--- src/rtl/mul_float_unpack_mantissa_mul_if.sv ---
// Operand/result bus of the FP multiplier front-end stage.
interface mul_float_unpack_mantissa_mul_if;
  // Upstream operand channel
  logic        iDATA_VALID;
  logic        oDATA_BUSY;
  logic [31:0] iDATA_A;
  logic [31:0] iDATA_B;

  // Downstream sign/exp/fract/except channel
  logic        oDATA_VALID;
  logic        iDATA_BUSY;
  logic        oDATA_SIGN;
  logic [9:0]  oDATA_EXP;
  logic [47:0] oDATA_FRACT;
  logic        oDATA_EXCEPT_EXP_A0;
  logic        oDATA_EXCEPT_EXP_B0;
  logic        oDATA_EXCEPT_EXP_A1;
  logic        oDATA_EXCEPT_EXP_B1;
  logic        oDATA_EXCEPT_FRACT_A0;
  logic        oDATA_EXCEPT_FRACT_B0;

  // Stage side
  modport slave (
    input  iDATA_VALID, iDATA_A, iDATA_B, iDATA_BUSY,
    output oDATA_BUSY, oDATA_VALID, oDATA_SIGN, oDATA_EXP, oDATA_FRACT,
           oDATA_EXCEPT_EXP_A0, oDATA_EXCEPT_EXP_B0,
           oDATA_EXCEPT_EXP_A1, oDATA_EXCEPT_EXP_B1,
           oDATA_EXCEPT_FRACT_A0, oDATA_EXCEPT_FRACT_B0
  );

  // Environment side (drives operands and downstream stall)
  modport master (
    output iDATA_VALID, iDATA_A, iDATA_B, iDATA_BUSY,
    input  oDATA_BUSY, oDATA_VALID, oDATA_SIGN, oDATA_EXP, oDATA_FRACT,
           oDATA_EXCEPT_EXP_A0, oDATA_EXCEPT_EXP_B0,
           oDATA_EXCEPT_EXP_A1, oDATA_EXCEPT_EXP_B1,
           oDATA_EXCEPT_FRACT_A0, oDATA_EXCEPT_FRACT_B0
  );
endinterface

--- src/rtl/mul_float_unpack_mantissa_mul.sv ---
// binary32 multiplier front-end: unpack operands, sum exponents, form the
// full 48-bit mantissa product and raw-field exception flags (2-stage pipe).
module mul_float_unpack_mantissa_mul (
  input  logic iCLOCK,
  input  logic inRESET,
  input  logic iRESET_SYNC,
  mul_float_unpack_mantissa_mul_if.slave bus
);

  localparam int unsigned EXP_W   = 8;
  localparam int unsigned FRAC_W  = 23;
  localparam int unsigned MANT_W  = FRAC_W + 1;
  localparam int unsigned EXPS_W  = 10;
  localparam int unsigned PROD_W  = 2 * MANT_W;
  localparam int unsigned FLAG_W  = 6;
  localparam int unsigned BIAS    = 127;

  // Flag vector order: {exp_a0, exp_b0, exp_a1, exp_b1, fract_a0, fract_b0}
  logic [EXP_W-1:0]  w_exp_a;
  logic [EXP_W-1:0]  w_exp_b;
  logic [FRAC_W-1:0] w_frac_a;
  logic [FRAC_W-1:0] w_frac_b;
  logic [MANT_W-1:0] w_mant_a;
  logic [MANT_W-1:0] w_mant_b;
  logic              w_sign;
  logic [EXPS_W-1:0] w_exp_sum;
  logic [FLAG_W-1:0] w_flags;
  logic [PROD_W-1:0] w_product;
  logic              w_advance;

  logic              r_s1_valid;
  logic              r_s1_sign;
  logic [EXPS_W-1:0] r_s1_exp;
  logic [MANT_W-1:0] r_s1_mant_a;
  logic [MANT_W-1:0] r_s1_mant_b;
  logic [FLAG_W-1:0] r_s1_flags;

  logic              r_s2_valid;
  logic              r_s2_sign;
  logic [EXPS_W-1:0] r_s2_exp;
  logic [PROD_W-1:0] r_s2_fract;
  logic [FLAG_W-1:0] r_s2_flags;

  assign w_exp_a  = bus.iDATA_A[30:23];
  assign w_exp_b  = bus.iDATA_B[30:23];
  assign w_frac_a = bus.iDATA_A[22:0];
  assign w_frac_b = bus.iDATA_B[22:0];

  // Hidden bit is cleared for a zero exponent (zero / subnormal operands)
  assign w_mant_a  = {(|w_exp_a), w_frac_a};
  assign w_mant_b  = {(|w_exp_b), w_frac_b};
  assign w_sign    = bus.iDATA_A[31] ^ bus.iDATA_B[31];

  // Wraps mod 1024 on purpose; the normalize stage decodes under/overflow
  assign w_exp_sum = EXPS_W'({2'b00, w_exp_a}) + EXPS_W'({2'b00, w_exp_b})
                   - EXPS_W'(BIAS);

  assign w_flags = {(w_exp_a == 8'h00), (w_exp_b == 8'h00),
                    (w_exp_a == 8'hFF), (w_exp_b == 8'hFF),
                    (w_frac_a == 23'd0), (w_frac_b == 23'd0)};

  assign w_product = PROD_W'(r_s1_mant_a) * PROD_W'(r_s1_mant_b);
  assign w_advance = ~bus.iDATA_BUSY;

  // Stage 1: unpacked operands; bubbles propagate, payload loads regardless of valid
  always_ff @(posedge iCLOCK or negedge inRESET) begin
    if (!inRESET) begin
      r_s1_valid  <= 1'b0;
      r_s1_sign   <= 1'b0;
      r_s1_exp    <= '0;
      r_s1_mant_a <= '0;
      r_s1_mant_b <= '0;
      r_s1_flags  <= '0;
    end else if (iRESET_SYNC) begin
      r_s1_valid  <= 1'b0;
      r_s1_sign   <= 1'b0;
      r_s1_exp    <= '0;
      r_s1_mant_a <= '0;
      r_s1_mant_b <= '0;
      r_s1_flags  <= '0;
    end else if (w_advance) begin
      r_s1_valid  <= bus.iDATA_VALID;
      r_s1_sign   <= w_sign;
      r_s1_exp    <= w_exp_sum;
      r_s1_mant_a <= w_mant_a;
      r_s1_mant_b <= w_mant_b;
      r_s1_flags  <= w_flags;
    end
  end

  // Stage 2: mantissa product, with sign/exp/flags carried alongside
  always_ff @(posedge iCLOCK or negedge inRESET) begin
    if (!inRESET) begin
      r_s2_valid <= 1'b0;
      r_s2_sign  <= 1'b0;
      r_s2_exp   <= '0;
      r_s2_fract <= '0;
      r_s2_flags <= '0;
    end else if (iRESET_SYNC) begin
      r_s2_valid <= 1'b0;
      r_s2_sign  <= 1'b0;
      r_s2_exp   <= '0;
      r_s2_fract <= '0;
      r_s2_flags <= '0;
    end else if (w_advance) begin
      r_s2_valid <= r_s1_valid;
      r_s2_sign  <= r_s1_sign;
      r_s2_exp   <= r_s1_exp;
      r_s2_fract <= w_product;
      r_s2_flags <= r_s1_flags;
    end
  end

  // Stall passes straight through to upstream
  assign bus.oDATA_BUSY = bus.iDATA_BUSY;

  assign bus.oDATA_VALID           = r_s2_valid;
  assign bus.oDATA_SIGN            = r_s2_sign;
  assign bus.oDATA_EXP             = r_s2_exp;
  assign bus.oDATA_FRACT           = r_s2_fract;
  assign bus.oDATA_EXCEPT_EXP_A0   = r_s2_flags[5];
  assign bus.oDATA_EXCEPT_EXP_B0   = r_s2_flags[4];
  assign bus.oDATA_EXCEPT_EXP_A1   = r_s2_flags[3];
  assign bus.oDATA_EXCEPT_EXP_B1   = r_s2_flags[2];
  assign bus.oDATA_EXCEPT_FRACT_A0 = r_s2_flags[1];
  assign bus.oDATA_EXCEPT_FRACT_B0 = r_s2_flags[0];

endmodule

--- src/flat_wrapper.sv ---
// flat-port wrapper written by rule: the top's interface ports become plain ports
module mul_float_unpack_mantissa_mul_flat 
  (iCLOCK, inRESET, iRESET_SYNC, bus_iDATA_VALID, bus_iDATA_A, bus_iDATA_B, bus_iDATA_BUSY, bus_oDATA_BUSY, bus_oDATA_VALID, bus_oDATA_SIGN, bus_oDATA_EXP, bus_oDATA_FRACT, bus_oDATA_EXCEPT_EXP_A0, bus_oDATA_EXCEPT_EXP_B0, bus_oDATA_EXCEPT_EXP_A1, bus_oDATA_EXCEPT_EXP_B1, bus_oDATA_EXCEPT_FRACT_A0, bus_oDATA_EXCEPT_FRACT_B0);
  mul_float_unpack_mantissa_mul_if bus_i ();
  input  logic iCLOCK;
  input  logic inRESET;
  input  logic iRESET_SYNC;
  input wire logic [$bits(bus_i.iDATA_VALID)-1:0] bus_iDATA_VALID;
  input wire logic [$bits(bus_i.iDATA_A)-1:0] bus_iDATA_A;
  input wire logic [$bits(bus_i.iDATA_B)-1:0] bus_iDATA_B;
  input wire logic [$bits(bus_i.iDATA_BUSY)-1:0] bus_iDATA_BUSY;
  output wire logic [$bits(bus_i.oDATA_BUSY)-1:0] bus_oDATA_BUSY;
  output wire logic [$bits(bus_i.oDATA_VALID)-1:0] bus_oDATA_VALID;
  output wire logic [$bits(bus_i.oDATA_SIGN)-1:0] bus_oDATA_SIGN;
  output wire logic [$bits(bus_i.oDATA_EXP)-1:0] bus_oDATA_EXP;
  output wire logic [$bits(bus_i.oDATA_FRACT)-1:0] bus_oDATA_FRACT;
  output wire logic [$bits(bus_i.oDATA_EXCEPT_EXP_A0)-1:0] bus_oDATA_EXCEPT_EXP_A0;
  output wire logic [$bits(bus_i.oDATA_EXCEPT_EXP_B0)-1:0] bus_oDATA_EXCEPT_EXP_B0;
  output wire logic [$bits(bus_i.oDATA_EXCEPT_EXP_A1)-1:0] bus_oDATA_EXCEPT_EXP_A1;
  output wire logic [$bits(bus_i.oDATA_EXCEPT_EXP_B1)-1:0] bus_oDATA_EXCEPT_EXP_B1;
  output wire logic [$bits(bus_i.oDATA_EXCEPT_FRACT_A0)-1:0] bus_oDATA_EXCEPT_FRACT_A0;
  output wire logic [$bits(bus_i.oDATA_EXCEPT_FRACT_B0)-1:0] bus_oDATA_EXCEPT_FRACT_B0;
  assign bus_i.iDATA_VALID = bus_iDATA_VALID;
  assign bus_i.iDATA_A = bus_iDATA_A;
  assign bus_i.iDATA_B = bus_iDATA_B;
  assign bus_i.iDATA_BUSY = bus_iDATA_BUSY;
  assign bus_oDATA_BUSY = bus_i.oDATA_BUSY;
  assign bus_oDATA_VALID = bus_i.oDATA_VALID;
  assign bus_oDATA_SIGN = bus_i.oDATA_SIGN;
  assign bus_oDATA_EXP = bus_i.oDATA_EXP;
  assign bus_oDATA_FRACT = bus_i.oDATA_FRACT;
  assign bus_oDATA_EXCEPT_EXP_A0 = bus_i.oDATA_EXCEPT_EXP_A0;
  assign bus_oDATA_EXCEPT_EXP_B0 = bus_i.oDATA_EXCEPT_EXP_B0;
  assign bus_oDATA_EXCEPT_EXP_A1 = bus_i.oDATA_EXCEPT_EXP_A1;
  assign bus_oDATA_EXCEPT_EXP_B1 = bus_i.oDATA_EXCEPT_EXP_B1;
  assign bus_oDATA_EXCEPT_FRACT_A0 = bus_i.oDATA_EXCEPT_FRACT_A0;
  assign bus_oDATA_EXCEPT_FRACT_B0 = bus_i.oDATA_EXCEPT_FRACT_B0;
  mul_float_unpack_mantissa_mul u_core (.iCLOCK(iCLOCK), .inRESET(inRESET), .iRESET_SYNC(iRESET_SYNC), .bus(bus_i));
endmodule
--- config.mk ---
export PLATFORM = asap7
export DESIGN_NAME = mul_float_unpack_mantissa_mul_flat
export DESIGN_NICKNAME = d
export VERILOG_FILES = /design/src/rtl/mul_float_unpack_mantissa_mul_if.sv /design/src/rtl/mul_float_unpack_mantissa_mul.sv /design/src/flat_wrapper.sv
export SDC_FILE = /design/constraint.sdc
export NUM_CORES = 2
export LEC_CHECK = 0
export BUFFER_PORTS_ARGS = -buffer_cell BUFx2_ASAP7_75t_R
export CORE_ASPECT_RATIO = 0.8
export CORE_MARGIN = 2
export CORE_UTILIZATION = 40
export CORNER = BC
export DETAILED_ROUTE_END_ITERATION = 7
export PLACE_DENSITY = 0.57
export SYNTH_ARGS = -nofsm -noshare
export SYNTH_HDL_FRONTEND = slang
export SYNTH_SLANG_ARGS = --single-unit
--- constraint.sdc ---
# times in ps, capacitances in fF
create_clock -name iCLOCK -period 835 [get_ports iCLOCK]
set_input_delay 0 -clock iCLOCK [delete_from_list [all_inputs] [get_ports iCLOCK]]
set_output_delay 0 -clock iCLOCK [all_outputs]
set_load 10 [all_outputs]
==> flow_summary.ini <==
[run_status]
result_of_the_run = finished with violations
violations = max-slew violations

[timing]
rsz_0062_raised_after_global_routing = no
finalSetupViolations = 0
max_clock_freq_ghz = 1.32
fin_crit_sh_pct = 90.8
timing.setup.tns_ps = 0
final_hold_viol_count = 0
pin_slew_with_the_least_headroom_to_its_limit_ps = 333
slew_headroom_pct = -3.94
final_period_minus_worst_setup_slack_ps = 758
fin_skew_ps = 16.5
timing_max_transition_violations_final = 19

[global_routing]
groute.usage.overall_pct = 9.28
use_m3_pct = 19.4
grt_use_m4_pct = 1.92
via_count_of_the_first_global_routing_pass = 25100
grt_start_max_net_pins = 98
busiest_layer = M2
overflow = 0
grt.m2_usage_pct = 22.1
grt_first_pass_wirelength_um = 13800

[drt]
postRouteAntennaNets = 0
route.detailed.vias_per_inst = 6.63
initialDrtViolationCount = 626
detail_route.drc_violations = 0
routed_wirelength_um = 8910
dr_wl_cell_um = 2.26
num_vias = 26100
firstDrtPassIters = 4

[worst_setup_path]
critical_path_peak_fanout = 15
cpMaxStageDelayCell = DFFASRHQNx1
critPathLaunchType = flop
critical-path-max-stage-delay_ps = 91
critical_path_data_arrival_time_ps = 805
path_cells = BUFx3 > OR2x2 > FAx1 > FAx1 > INVx1 > FAx1 > INVx1 > FAx1 > INVx1 > FAx1 > INVx1 > FAx1 > INVx1 > FAx1 > XOR2x2 > NAND2x1 > OA21x2 > AND3x1 > OA21x2 > OA31x2 > OA21x2 > XNOR2x2 > AO22x1
timing.critical_path.to_type = flop
cp.required_ps = 882
cp_common_cell = FAx1
crit_path_category = flop to flop

[synth]
syn-instance-count = 3244
synth_top_flop_cell = DFFASRHQNx1
postSynth.asyncResetShare_pct = 100
yosys_warnings = 1
yosys-top-cells-area = FAx1 27%, NOR2x1 14%, DFFASRHQNx1 14%, INVx1 11%, XNOR2x2 4.5%
yosysMostFrequentCell = INVx1
synth.avg_cell_area_um2 = 0.112
synthTopCellsByCount = 884 x INVx1, 598 x NOR2x1, 477 x FAx1
yosysSeqAreaShare_pct = 13.8
yosysTopAreaCell = FAx1
yosys.area.top_type_share_pct = 26.8
yosysUniqueCellTypes = 46
synth.cell_area_um2 = 363
synth-seq-cells = 132

[floorplan]
design.portCount = 136
dieWidth_um = 37.7
core_region_um2 = 898
chipHeight_um = 31.0
start_util_pct = 40.4
fp.dieArea_um2 = 1170
std_cell_rows = 99

[cts]
cts_max_level = 4
cts.repair.resized = 0
clock_path_buffers = 2
worstSkewPairLatency_ps = 71
clkTransAtPathRegs_ps = 12
numCtsBuffers = 17
clkSinkCount = 132
cts_tree = done
cts.root.buffer_cell = BUFx8

[placement]
placement.io_buffers = 135
globalplace.congestion = 0.598
placedInstanceArea_um2 = 381
hpwl_um = 7110

[hold_path]
timing.hold.worst.class = input pin to flop

[finish]
stdcell_area_um2 = 406
final_nets = 4226
insertedDiodeCount = 0
drive_gt1_share_pct = 30.0
syn2layout_area_growth_pct = 11.9

[power_and_ir_drop]
power_report.internal_total_w = 0.000697
power.ir.vdd_worst_v = 0.00219
share_comb_of_total_power_pct = 57.5
sw_power_w = 0.000614
leakage_power_nw = 270
clock_power_share_pct = 25.9
seq_power_share_pct = 16.7
pwr_density_cell_nw_per_um2 = 3230
netSwitchingFraction_pct = 46.8

[run]
drv.max_cap_violation_count = 0
## final timing paths
check / startpoint / end / slack (ps) / cells past startpoint
max in group asynchronous: inRESET / u_core.bus.oDATA_EXP[1] / 662 / 7
max: u_core.r_s1_mant_a[12] / u_core.bus.oDATA_FRACT[39] / 77 / 23
max reg2reg: u_core.r_s1_mant_a[12] / u_core.bus.oDATA_FRACT[39] / 77 / 23
min reg2reg: u_core.bus.oDATA_FRACT[37] / u_core.bus.oDATA_FRACT[37] / 39 / 1
min in group asynchronous: inRESET / u_core.r_s2_flags[1] / 13 / 6
min: bus_iDATA_A[6] / u_core.r_s1_mant_a[6] / 3 / 6
## cell usage in the layout (no fill, tap or decap), types with 11 or more instances in the layout
| master | count |
|---|---|
| INVx1 | 883 |
| NOR2x1 | 598 |
| FAx1 | 477 |
| BUFx2 | 380 |
| OR2x2 | 136 |
| DFFASRHQNx1 | 132 |
| TIEHIx1 | 132 |
| XNOR2x2 | 103 |
| AND2x2 | 98 |
| XOR2x2 | 90 |
| BUFx3 | 89 |
| AO21x1 | 76 |
| NAND2x1 | 67 |
| OA21x2 | 57 |
| MAJx2 | 44 |
| OA211x2 | 43 |
| OR3x1 | 41 |
| OR4x1 | 30 |
| AO22x1 | 28 |
| OAI21x1 | 19 |
| BUFx16f | 16 |
| AND3x1 | 15 |
| BUFx6f | 15 |
| OR5x1 | 12 |
| XNOR2x1 | 11 |
## layer usage
metal	vias to the layer above	wire, um
M3	1490	4530
M2	15400	3330
M5	0	229
M7	-	0
M6	0	0
M1	9086	-
M4	160	821
## worst max-delay path: cells and delay by family (launching register included)
kind / cells / cell delay, ps
fa+ha+maj: 7 / 301
buf+inv: 6 / 110
compound gates: 5 / 103
flops: 1 / 91
xor+xnor: 2 / 58
simple gates: 3 / 56
## area by class of cell
class	count	area, um^2
Sequential cell	132	50.0
Tie cell	132	5.77
Inverter	884	38.7
Clock inverter	13	1.60
Fill cell	4830	491
Clock buffer	19	5.61
Multi-Input combinational cell	2030	260
Tap cell	248	7.23
Timing Repair Buffer	483	37.6
## flip-flops by register name, summed over array words and instances, names as in the netlist
| signal | flops |
|---|---|
| u_core.bus.oDATA_EXP | 10 |
| u_core.bus.oDATA_FRACT | 48 |
| u_core.bus.oDATA_SIGN | 1 |
| u_core.bus.oDATA_VALID | 1 |
| u_core.r_s1_exp | 10 |
| u_core.r_s1_flags | 6 |
| u_core.r_s1_mant_a | 24 |
| u_core.r_s1_mant_b | 24 |
| u_core.r_s1_sign | 1 |
| u_core.r_s1_valid | 1 |
| u_core.r_s2_flags | 6 |
## power by group through the flow
stage / clock, W / sequential [W] / combinational, W
after detailed placement: 0 / 0.000221 / 0.000724
after CTS: 0.000341 / 0.000218 / 0.000755
after global routing: 0.000350 / 0.000220 / 0.000786
final: 0.000339 / 0.000219 / 0.000753
after global placement: 0 / 0.000221 / 0.000724
after floorplan: 0 / 0.000195 / 0.000643
## cells by family after synthesis
logic type | count (synthesis) | share of synthesized area [%]
buffers and inverters | 1081 | 14.6
adders and majority gates | 521 | 28.4
AOI/OAI and AO/OA | 285 | 9.03
other | 1 | 0.0120
DFF | 132 | 13.8
and+or+nand+nor | 1018 | 25.0
xor gates and xnor gates | 206 | 9.15
## through the flow
stage               worst slack, ps  util (%)  cells  total power [W]  hold slack [ps]
floorplan                       125         -   3375         0.000838            -16.9
global route                   48.9      45.3   3941          0.00136           0.0461
global placement               98.4      42.5   3664         0.000945             14.5
CTS                            87.4      45.3   3941          0.00131           0.0920
detailed placement             92.7      42.5   3664         0.000946             13.3
finish                         76.8      45.3   3941          0.00131             2.69
## what timing repair did
action	CTS	global route
setup buffers	0	0
hold buffers	245	0
hold endpoints to repair	111	0
No activity file was read; power rests on OpenSTA's default activity.
